### src/rtl/store_buffer_pkg.sv
// Shared types for the posted-write store buffer.
// Defines the FIFO entry layout and the word-address LSB position.
package store_buffer_pkg;

    // Bit position where the word address starts within a byte address.
    localparam int WORD_LSB = 2;

    // One pending store; is_byte selects an sb (data in [7:0]).
    typedef struct packed {
        logic [31:0] addr;
        logic [31:0] data;
        logic        is_byte;
    } sbuf_entry_t;

endpackage

### src/rtl/store_buffer.sv
// Posted-write buffer between memory-stage requests and data memory.
// Ports: clk/reset; st_* store request in; ld_* load in, ld_stall/ld_data out;
// mem_* single-port memory side; empty/count occupancy status.
module store_buffer
    import store_buffer_pkg::*;
#(
    parameter int DEPTH = 4,
    parameter int CW    = $clog2(DEPTH) + 1
) (
    input  logic          clk,
    input  logic          reset,
    input  logic          st_valid,
    output logic          st_ready,
    input  logic [31:0]   st_addr,
    input  logic [31:0]   st_data,
    input  logic          st_byte,
    input  logic          ld_valid,
    input  logic [31:0]   ld_addr,
    output logic          ld_stall,
    output logic [31:0]   ld_data,
    output logic          mem_we,
    output logic          mem_sb,
    output logic [31:0]   mem_a,
    output logic [31:0]   mem_wd,
    input  logic [31:0]   mem_rd,
    output logic          empty,
    output logic [CW-1:0] count
);

    localparam int PW = $clog2(DEPTH);

    sbuf_entry_t      entries [DEPTH];
    sbuf_entry_t      head_e;
    logic [DEPTH-1:0] valid;
    logic [DEPTH-1:0] hits;
    logic [PW-1:0]    head;
    logic [PW-1:0]    tail;
    logic             enq;
    logic             do_load;
    logic             do_drain;

    // Only entries latched before this edge are compared, so a store
    // accepted in the same cycle as a load never stalls that load.
    for (genvar i = 0; i < DEPTH; i++) begin : g_hit
        assign hits[i] = valid[i] &&
            (entries[i].addr[31:WORD_LSB] == ld_addr[31:WORD_LSB]);
    end

    assign head_e   = entries[head];
    assign empty    = (count == '0);
    assign st_ready = (count != CW'(DEPTH));
    assign enq      = st_valid && st_ready;
    assign ld_stall = ld_valid && (|hits);
    assign do_load  = ld_valid && !ld_stall;
    // Reset gates the drain so no write reaches memory while in reset.
    assign do_drain = !empty && !do_load && !reset;
    assign ld_data  = mem_rd;

    always_comb begin
        mem_we = 1'b0;
        mem_sb = 1'b0;
        mem_a  = ld_addr;
        mem_wd = '0;
        if (do_drain) begin
            mem_we = 1'b1;
            mem_sb = head_e.is_byte;
            mem_a  = head_e.addr;
            mem_wd = head_e.data;
        end
    end

    always_ff @(posedge clk) begin
        if (enq) begin
            entries[tail] <= '{addr: st_addr, data: st_data,
                               is_byte: st_byte};
        end
    end

    always_ff @(posedge clk) begin
        if (reset) begin
            head  <= '0;
            tail  <= '0;
            count <= '0;
            valid <= '0;
        end else begin
            // A non-full buffer with head == tail is empty, so enq and
            // drain never touch the same slot in one cycle.
            if (enq) begin
                valid[tail] <= 1'b1;
                tail        <= tail + PW'(1);
            end
            if (do_drain) begin
                valid[head] <= 1'b0;
                head        <= head + PW'(1);
            end
            unique case ({enq, do_drain})
                2'b10:   count <= count + CW'(1);
                2'b01:   count <= count - CW'(1);
                default: count <= count;
            endcase
        end
    end

endmodule

### config.mk
export PLATFORM = ihp-sg13g2
export DESIGN_NAME = store_buffer
export DESIGN_NICKNAME = d
export VERILOG_FILES = /design/src/rtl/store_buffer_pkg.sv /design/src/rtl/store_buffer.sv
export SDC_FILE = /design/constraint.sdc
export NUM_CORES = 1
export LEC_CHECK = 0
export BUFFER_PORTS_ARGS = -buffer_cell sg13g2_buf_4
export CORE_MARGIN = 22
export CORE_UTILIZATION = 40
export DETAILED_ROUTE_END_ITERATION = 8
export GPL_ROUTABILITY_DRIVEN = 0
export PLACE_DENSITY = 0.58
export SYNTH_ARGS = -nofsm -noshare
export SYNTH_HDL_FRONTEND = slang
export SYNTH_SLANG_ARGS = --single-unit
export TNS_END_PERCENT = 100
### constraint.sdc
create_clock -name clk -period 4.1 [get_ports clk]
set_input_delay 0.615 -clock clk [delete_from_list [all_inputs] [get_ports clk]]
set_output_delay 0.615 -clock clk [all_outputs]
set_load 0.01 [all_outputs]
-- Word-level counts from Yosys, hierarchy flattened
Memory sizes are Yosys's and may differ from the RTL's. A register that Yosys moved wholly into a read port is not among the register bits.
Index checks and enable logic that the tools add are counted.
W data, S select, Z words.
- register bits: 11
- memory bits (writable): 260
- input port bits: 133
- output and inout bits: 104
- word-level logic and storage cells: 57
- memories: 1
- add/subtract/negate cells: 4
- order comparisons: 4
- equal/unequal tests: 7
- mux-type cells: 16
- bitwise logic cells: 3
- reduce and logical (&&, ||, !) cells: 18
- memories (name ; depth ; bits a word ; read ports ; clocked after Yosys merged registers in ; wr ports ; line ; text):
    entries ; 4 ; 65 ; 5 ; 1 ; 1 ; store_buffer.sv:32 ; sbuf_entry_t entries [DEPTH];
- operators by type and width (cell ; number):
    $eq A30 B30 Y1 ; 4
    $mux W32 ; 2
    $mux W4 ; 3
    $logic_and A1 B1 Y1 ; 11
    $lt A2 B3 Y1 const B ; 2
    $mux W1 ; 6
    $pmux W3 S2 ; 1
    $add A2 B1 Y2 const B ; 2
    $and A4 B4 Y4 ; 1
    $demux W1 S2 ; 2
    $ge A2 B1 Y1 const B ; 2
    $logic_not A1 Y1 ; 4
    $mux W2 ; 2
    $not A4 Y4 ; 1
    $or A4 B4 Y4 ; 1
    $reduce_or A4 Y1 ; 1
    $add A3 B1 Y3 const B ; 1
    $logic_not A3 Y1 ; 1
    $ne A3 B3 Y1 const B ; 1
    $sub A3 B1 Y3 const B ; 1
    $eq A2 B1 Y1 const B ; 1
    $eq A2 B2 Y1 const B ; 1
    $reduce_bool A2 Y1 ; 1

-- Logic depth before layout (Yosys ltp)
Gate-level depths: netlist (run 1).
- word-level depth: 11
- mapped depth: 12
- gate-level depth less buffers: 8

-- Worst setup path after synthesis (run 1)
No wires, ideal clock.
- kind: input to output
- start: in ld_addr[29]
- end: out mem_wd[10]
- arrival time: 1.764 ns
- data required time: 3.485 ns
- setup slack: 1.721 ns
- cell stages on the path: 12
- buffers on the path: 5
- cell sequence: buf_8 > xnor2_1 > nand4_1 > nor4_2 > nand4_1 > nand4_1 > buf_4 > nand2_2 > buf_8 > buf_8 > buf_4 > nor2b_1
- cells in the longest elaborated chain, start to end: 10
- elaborated cells on any way between the ends: 16
- classes of those cells: eq/ne: 4; mux: 1; reduce/logical: 11
- RTL lines (item ; line ; text):
    start: declaration ; store_buffer.sv:18 ; input logic [31:0] ld_addr,
    $eq A30 B30 Y1 ; store_buffer.sv:46 ; (entries[i].addr[31:WORD_LSB] == ld_addr[31:WORD_LSB]);
    $logic_and A1 B1 Y1 ; store_buffer.sv:45 ; assign hits[i] = valid[i] &&
    $reduce_or A4 Y1 (*) ; store_buffer.sv:53 ; assign ld_stall = ld_valid && (|hits);
    $logic_and A1 B1 Y1 (*) ; store_buffer.sv:53 ;
    $logic_not A1 Y1 (*) ; store_buffer.sv:54 ; assign do_load = ld_valid && !ld_stall;
    $logic_and A1 B1 Y1 (*) ; store_buffer.sv:54 ;
    $logic_not A1 Y1 (*) ; store_buffer.sv:56 ; assign do_drain = !empty && !do_load && !reset;
    $logic_and A1 B1 Y1 (*) (2 in a row) ; store_buffer.sv:56 ;
    $mux W32 (*) ; store_buffer.sv:64 ; if (do_drain) begin
    end: declaration ; store_buffer.sv:24 ; output logic [31:0] mem_wd,
Every way passes the cells marked *; elsewhere a longest branch is shown, timed or not.

-- Final worst setup path (run 1)
- start: in ld_addr[10]
- end: out mem_a[16]
- cells in the longest elaborated chain, start to end: 10
- elaborated cells on any way between the ends: 16
- classes of those cells: eq/ne: 4; mux: 1; reduce/logical: 11
- RTL lines (item ; line ; text):
    $eq A30 B30 Y1 ; store_buffer.sv:46 ;
    $logic_and A1 B1 Y1 ; store_buffer.sv:45 ;
    $reduce_or A4 Y1 (*) ; store_buffer.sv:53 ;
    $logic_and A1 B1 Y1 (*) ; store_buffer.sv:53 ;
    $logic_not A1 Y1 (*) ; store_buffer.sv:54 ;
    $logic_and A1 B1 Y1 (*) ; store_buffer.sv:54 ;
    $logic_not A1 Y1 (*) ; store_buffer.sv:56 ;
    $logic_and A1 B1 Y1 (*) (2 in a row) ; store_buffer.sv:56 ;
    $mux W32 (*) ; store_buffer.sv:64 ;
    end: declaration ; store_buffer.sv:23 ; output logic [31:0] mem_a,
Marked as above.

==> results of run 1 <==
==> path summary, 6_finish.rpt <==
check | start | endpoint | slack, ns
setup / recovery | ld_addr[10] | mem_a[16] | 0.93
hold / removal | entries[0][4] | entries[0][4] | 0.31
setup reg to reg | count[0] | entries[2][61] | 1.95
hold reg to reg | entries[0][4] | entries[0][4] | 0.31
==> power groups by stage <==
stage / clock [mW] / combinational, mW / sequential, mW
floorplan: 0 / 1.01 / 4.88
global placement: 0 / 1.35 / 5.01
detailed placement: 0 / 1.36 / 5.02
CTS: 2.46 / 1.37 / 4.99
global route: 2.56 / 1.47 / 5.05
finish: 2.44 / 1.34 / 4.98
==> area by class of cell <==
class                   count  area, um2  share of cell area (%)
clock buffers              50       2070                    6.61
clock inverters             1       5.44                  0.0174
inverters                  10       54.4                   0.174
multi-input cells         599      10800                    34.3
flip-flops and latches    273      13400                    42.7
tie cells                 273       1980                    6.32
repair buffers            249       3080                    9.84
==> flip-flops by register name, indices dropped and copies added, names as in the netlist, named ones only <==
register / count
entries: 260
valid: 4
head: 2
count: 3
tail: 2
==> critical path: cells and delay by family <==
kind / cells / cell delay, ns
AO/OA/AOI/OAI: 1 / 0.17
buffers and inverters: 4 / 0.63
XOR/XNOR: 1 / 0.10
AND/OR/NAND/NOR: 4 / 0.86
multiplexers: 1 / 0.18
==> layout by cell type, fill, tap and decap left out, types with 2 or more instances in the layout <==
cell type,count
a21oi_1,3
a221oi_1,3
a22oi_1,2
buf_1,72
buf_16,41
buf_2,3
buf_4,173
buf_8,10
dfrbpq_1,273
inv_1,11
mux2_1,294
mux4_1,65
nand2_1,6
nand2b_1,3
nand3_1,5
nand4_1,28
nor2_1,9
nor2b_1,34
nor3_1,3
nor4_1,8
nor4_2,2
o21ai_1,4
tiehi,273
xnor2_1,109
xor2_1,14
==> logic make-up (layout without fill, tap and decap cells) <==
group	count (synthesis)	after routing	share of synthesized area, %
xor+xnor	123	123	6.98
flops	273	273	52.3
compound gates	12	12	0.504
mux	359	359	30.6
buf+inv	134	310	5.56
other cells	1	273	0.0284
simple gates	105	105	4.05
==> layer usage <==
layer   wire, um  vias up  global-route usage (%)
Metal1         -     4490                       -
Metal2     27900     3869                    18.7
Metal3     23400       48                    12.6
Metal4       781        2                  0.0485
Metal5        22        -                       0
==> stage by stage <==
step                      worst slack, ns  hold WS (ns)  instance area [um2]  total power, mW
after detailed placement            0.914         0.310                29300             6.38
after floorplan                      1.72         0.282                27500             5.90
after global placement              0.951         0.308                29300             6.36
after CTS                           0.908         0.317                31300             8.83
final                               0.931         0.315                31300             8.76
after global routing                0.733         0.324                31300             9.08
==> impl_metrics.json, run 1 <==
{
  "cell_internal_pwr_mw": 7.08,
  "place_inst": 1404,
  "dieHeight_um": 297,
  "area_growth_syn_to_layout_pct": 22.6,
  "synth-seq-cells": 273,
  "cts_resized": 0,
  "nets": 1583,
  "worstPathRequired_ns": 3.48,
  "p_per_area_nw_per_um2": 280,
  "n_antenna_cell": 0,
  "cts_buffer_depth": 3,
  "slowest_stage": "nor4_1",
  "finalSetupViolCount": 0,
  "fanout_violations": 0,
  "syn_avg_cell_area_um2": 25.4,
  "firstDrtPassIters": 4,
  "timing.final.crit_share_pct": 77.3,
  "crit_arrival_ns": 2.55,
  "tns_ns": 0,
  "synth.top_cells.by_count": "mux2_1, dfrbpq_1, xnor2_1, mux4_1, buf_1",
  "cap_violations": 0,
  "swShare_pct": 19.1,
  "drc": 0,
  "fin_cells": 1455,
  "viasPerCell": 5.78,
  "start_util_pct": 40.6,
  "grt_pass1_wl_um": 76000,
  "slew_headroom_pct": 73.7,
  "cts_setup_buffers": 0,
  "p_sw_mw": 1.68,
  "coreArea_um2": 63000,
  "syn_inst": 1007,
  "max_stage_delay_ns": 0.29,
  "skew_ns": 0.00787,
  "rsz0062_at_grt": "false",
  "fill_cells": 3420,
  "crit_type": "input port to output port",
  "cellLeakagePower_nw": 2210,
  "ctsHoldBuffers": 0,
  "dieArea_um2": 88100,
  "timing.fmax_mhz": 316,
  "crit_path_max_fanout": 8,
  "cts_buffers": 44,
  "port_buffers": 172,
  "comb_power_share_pct": 15.3,
  "netlist.area_leader.share_pct": 52.3,
  "root_buffer": "buf_8",
  "rows": 66,
  "die_x_um": 297,
  "vias": 8409,
  "cts_tree": "done",
  "ys.warnings.count": 1,
  "end_kind": "output port",
  "cts_sinks": 273,
  "outcome": "complete, no violations",
  "cts-htree-levels": 3,
  "grt_use_total_pct": 7.69,
  "yosysMostFrequentCell": "mux2_1",
  "drive_gt1_share_pct": 15.8,
  "drt_iter0_drc": 346,
  "hpwl_um": 41400,
  "ios": 237,
  "yosysUniqueCellTypes": 31,
  "cp-start-kind": "input port",
  "netlist_top_cells_area": "dfrbpq_1, mux2_1, mux4_1",
  "whs_path_depth": 1,
  "p_clk_share_pct": 27.8,
  "grt-ovfl-total": 0,
  "synth_area_um2": 25600,
  "seq_area_frac_synth_pct": 52.3,
  "p_seq_share_pct": 56.9,
  "tap_cells": 0,
  "ff2ff_path_depth": 7,
  "ys.flop_type": "dfrbpq_1",
  "fin_util_pct": 49.7,
  "min_path_type": "flip-flop to flip-flop",
  "grt_max_degree": 9,
  "hold_viol": 0,
  "wirelength_um": 52100,
  "grt_pass1_vias": 9611,
  "tightest_slew_ns": 0.659,
  "crit_chain": "buf_4 -> xnor2_1 -> nand3_1 -> nor4_1 -> a22oi_1 -> nand4_1 -> nand2_2 -> buf_1 -> buf_1 -> mux2_1 -> buf_4",
  "slew_violations": 0,
  "wire_per_inst_um": 35.8,
  "clk_pin_slew_ns": 0.02,
  "clk_latency_ns": 0.31,
  "post-route-min-period_ns": 3.17,
  "antenna_found_initial": 0,
  "ant_nets": 0,
  "yosys.area.top_type": "dfrbpq_1",
  "ir_drop_mv": 3.48
}
No activity file was read; power rests on OpenSTA's default activity.
==> run 2, diff against run 1 <==
- ABC_AREA: unset -> 1
- PLACE_DENSITY: 0.58 -> 0.56
- clock period: 4.1 -> 3.2 ns (I/O delays scaled with it)
==> run 2 against run 1 <==
Against the previous run:
- highest routed layer unchanged
- total power is 37% higher
- sequential share of layout area is 5.2 points lower
- core utilization is 1.8 points lower
- critical path depth is 4 higher
==> impl_metrics.json, run 2 <==
{
  "ctsHoldBuffers": 0,
  "cp-start-kind": "input port",
  "layout_commonest_cell": "nand2_1",
  "yosysMostFrequentCell": "nand2_1",
  "worstPathRequired_ns": 2.72,
  "clk_pin_slew_ns": 0.03,
  "skew_ns": 0.00869,
  "firstDrtPassIters": 7,
  "nets": 2773,
  "end_kind": "output port",
  "coreArea_um2": 74500,
  "dieArea_um2": 101000,
  "post-route-min-period_ns": 2.73,
  "start_util_pct": 40.3,
  "whs_path_depth": 2,
  "ir_drop_mv": 21.5,
  "area_growth_syn_to_layout_pct": 18.8,
  "ant_nets": 0,
  "timing.fmax_mhz": 367,
  "viasPerCell": 5.89,
  "cts_buffer_depth": 3,
  "netlist.area_leader.share_pct": 44.5,
  "mostFrequentLayoutCells": "nand2_1, o21ai_1, dfrbpq_1, tiehi, a21oi_1",
  "yosys.area.top_type": "dfrbpq_1",
  "ff2ff_path_depth": 16,
  "rsz0062_at_grt": "false",
  "hpwl_um": 65400,
  "grt_pass1_wl_um": 115000,
  "fin_cells": 2645,
  "tns_ns": 0,
  "drive_gt1_share_pct": 14.1,
  "grt_use_total_pct": 9.95,
  "slew_headroom_pct": 74.3,
  "regMostFlops": "entries",
  "cts_setup_buffers": 0,
  "netlist_top_cells_area": "dfrbpq_1, nand2_1, o21ai_1",
  "outcome": "complete, no violations",
  "crit_chain": "buf_4 -> xnor2_1 -> nand3_1 -> nor2_2 -> nand2_2 -> nor2_2 -> nor2_1 -> nand3_1 -> nand2_2 -> inv_8 -> buf_1 -> buf_1 -> nand2_1 -> o21ai_1 -> buf_4",
  "crit_type": "input port to output port",
  "placedInstanceArea_um2": 33600,
  "synth-seq-cells": 273,
  "top_regs": "entries x260, valid x4, count x3",
  "cellLeakagePower_nw": 2590,
  "crit_arrival_ns": 2.25,
  "syn_avg_cell_area_um2": 13.9,
  "wire_per_inst_um": 29.6,
  "fill_cells": 4589,
  "grt_pass1_vias": 15489,
  "finalPower_mw": 12.0,
  "drc": 0,
  "vias": 15578,
  "crit_path_max_fanout": 8,
  "root_buffer": "buf_8",
  "tap_cells": 0,
  "largest_reg_flops": 260,
  "place_inst": 2594,
  "yosysUniqueCellTypes": 34,
  "syn_inst": 2168,
  "seq_area_frac_synth_pct": 44.5,
  "synth_area_um2": 30000,
  "n_antenna_cell": 0,
  "final_cell_area_um2": 35700,
  "grt_max_degree": 9,
  "ys.flop_type": "dfrbpq_1",
  "finalSetupViolCount": 0,
  "synth.top_cells.by_count": "nand2_1, o21ai_1, dfrbpq_1, a21oi_1, inv_1",
  "timing.rr.start": "entries[3][61]",
  "min_delay_worst_endpoint": "entries[3][23]",
  "dieHeight_um": 318,
  "min_path_type": "flip-flop to flip-flop",
  "cap_violations": 0,
  "slowest_stage": "xnor2_1",
  "rows": 72,
  "reg2reg_to": "head[1]",
  "max_stage_delay_ns": 0.24,
  "p_per_area_nw_per_um2": 336,
  "holdWs_ns": 0.284,
  "cts-htree-levels": 3,
  "crit_buf_inv": 5,
  "drt_iter0_drc": 859,
  "ios": 237,
  "die_x_um": 318,
  "tightest_slew_ns": 0.644,
  "ys.warnings.count": 1,
  "cp_top_family": "simple AND/OR/NAND/NOR gates",
  "antenna_found_initial": 0,
  "cts_sinks": 273,
  "cts_buffers": 44,
  "timing.final.crit_share_pct": 85.2,
  "cts_tree": "done",
  "r2r_slack_ns": 1.11,
  "clk_latency_ns": 0.33,
  "wirelength_um": 78400,
  "hold_viol": 0,
  "port_buffers": 172,
  "hp-start": "entries[3][23]",
  "fanout_violations": 0,
  "grt-ovfl-total": 0,
  "cts_resized": 0,
  "slew_violations": 0
}
## run 2: cell types whose count changed in the layout (fill, tap and decap cells not counted), sizes merged, moves of 12 or more
cell and change:
buf +93, mux4 -65, xnor2 -95, a21oi +225, nand2 +503, o21ai +272
nor2b -30, a22oi +32, nand2b +83, xor2 +12, nor2 +188, inv +201
nand3 +47, mux2 -292
## run 2: logic make-up (layout without fill, tap and decap cells)
| group | Yosys count | in the layout | share of synthesized area (%) |
|---|---|---|---|
| buffers and inverters | 399 | 604 | 12.0 |
| XOR/XNOR | 40 | 40 | 1.93 |
| flip-flops | 273 | 273 | 44.5 |
| other | 1 | 273 | 0.0242 |
| multiplexers | 2 | 2 | 0.121 |
| AO/OA/AOI/OAI | 538 | 538 | 16.4 |
| AND/OR/NAND/NOR | 915 | 915 | 25.0 |
## run 2: power breakdown
part | switching [mW] | internal, mW
combinational | 1.38 | 0.955
clock | 1.07 | 2.06
sequential | 0.573 | 5.96
## run 2: area by class of cell
type	instances	area [um2]	area share, %
multi-input cells	1495	13100	36.6
clock buffers	50	2070	5.81
tie cells	273	1980	5.55
flip-flops and latches	273	13400	37.5
repair buffers	342	3760	10.5
clock inverters	1	5.44	0.0153
inverters	211	1430	4.00
## run 2: worst max-delay path by stage
stage / from / end / slack (ns) / depth (start not counted)
2_1_floorplan: ld_addr[21] / mem_a[22] / 1.22 / 16
4_1_cts: entries[1][46] / mem_wd[6] / 0.44 / 15
6_report: ld_addr[7] / mem_a[6] / 0.47 / 15
5_1_grt: entries[1][57] / mem_a[6] / 0.25 / 17
3_3_place_gp: ld_addr[31] / mem_wd[6] / 0.49 / 14
3_5_place_dp: ld_addr[7] / mem_wd[6] / 0.47 / 13
## run 2: routing by layer
metal | vias to the layer above | wire length (um) | global-route usage [%]
Metal4 | 36 | 5250 | 0.662
Metal2 | 7149 | 38100 | 23.7
Metal1 | 7866 | - | -
Metal3 | 527 | 34700 | 16.2
Metal5 | - | 385 | 0.0838
## run 2: worst register-to-register path: stages (launching register included)
cell and delay (ns):
dfrbpq_1 0.21, nand2b_1 0.17, nand2_1 0.08, nor2_1 0.12, nand2_1 0.09, nor2_2 0.06, nand2_1 0.07, nor2_2 0.06
nor2_1 0.05, nand3_1 0.10, nand2_2 0.17, inv_8 0.07, buf_1 0.14, buf_1 0.22, nand2_2 0.13, o21ai_1 0.15
a21oi_1 0.07
## run 2: through the flow
step / utilization, % / setup slack (ns)
after floorplan: - / 1.22
after global placement: 45.1 / 0.490
after detailed placement: 45.1 / 0.472
after CTS: 47.9 / 0.436
after global routing: 47.9 / 0.253
final: 47.9 / 0.474
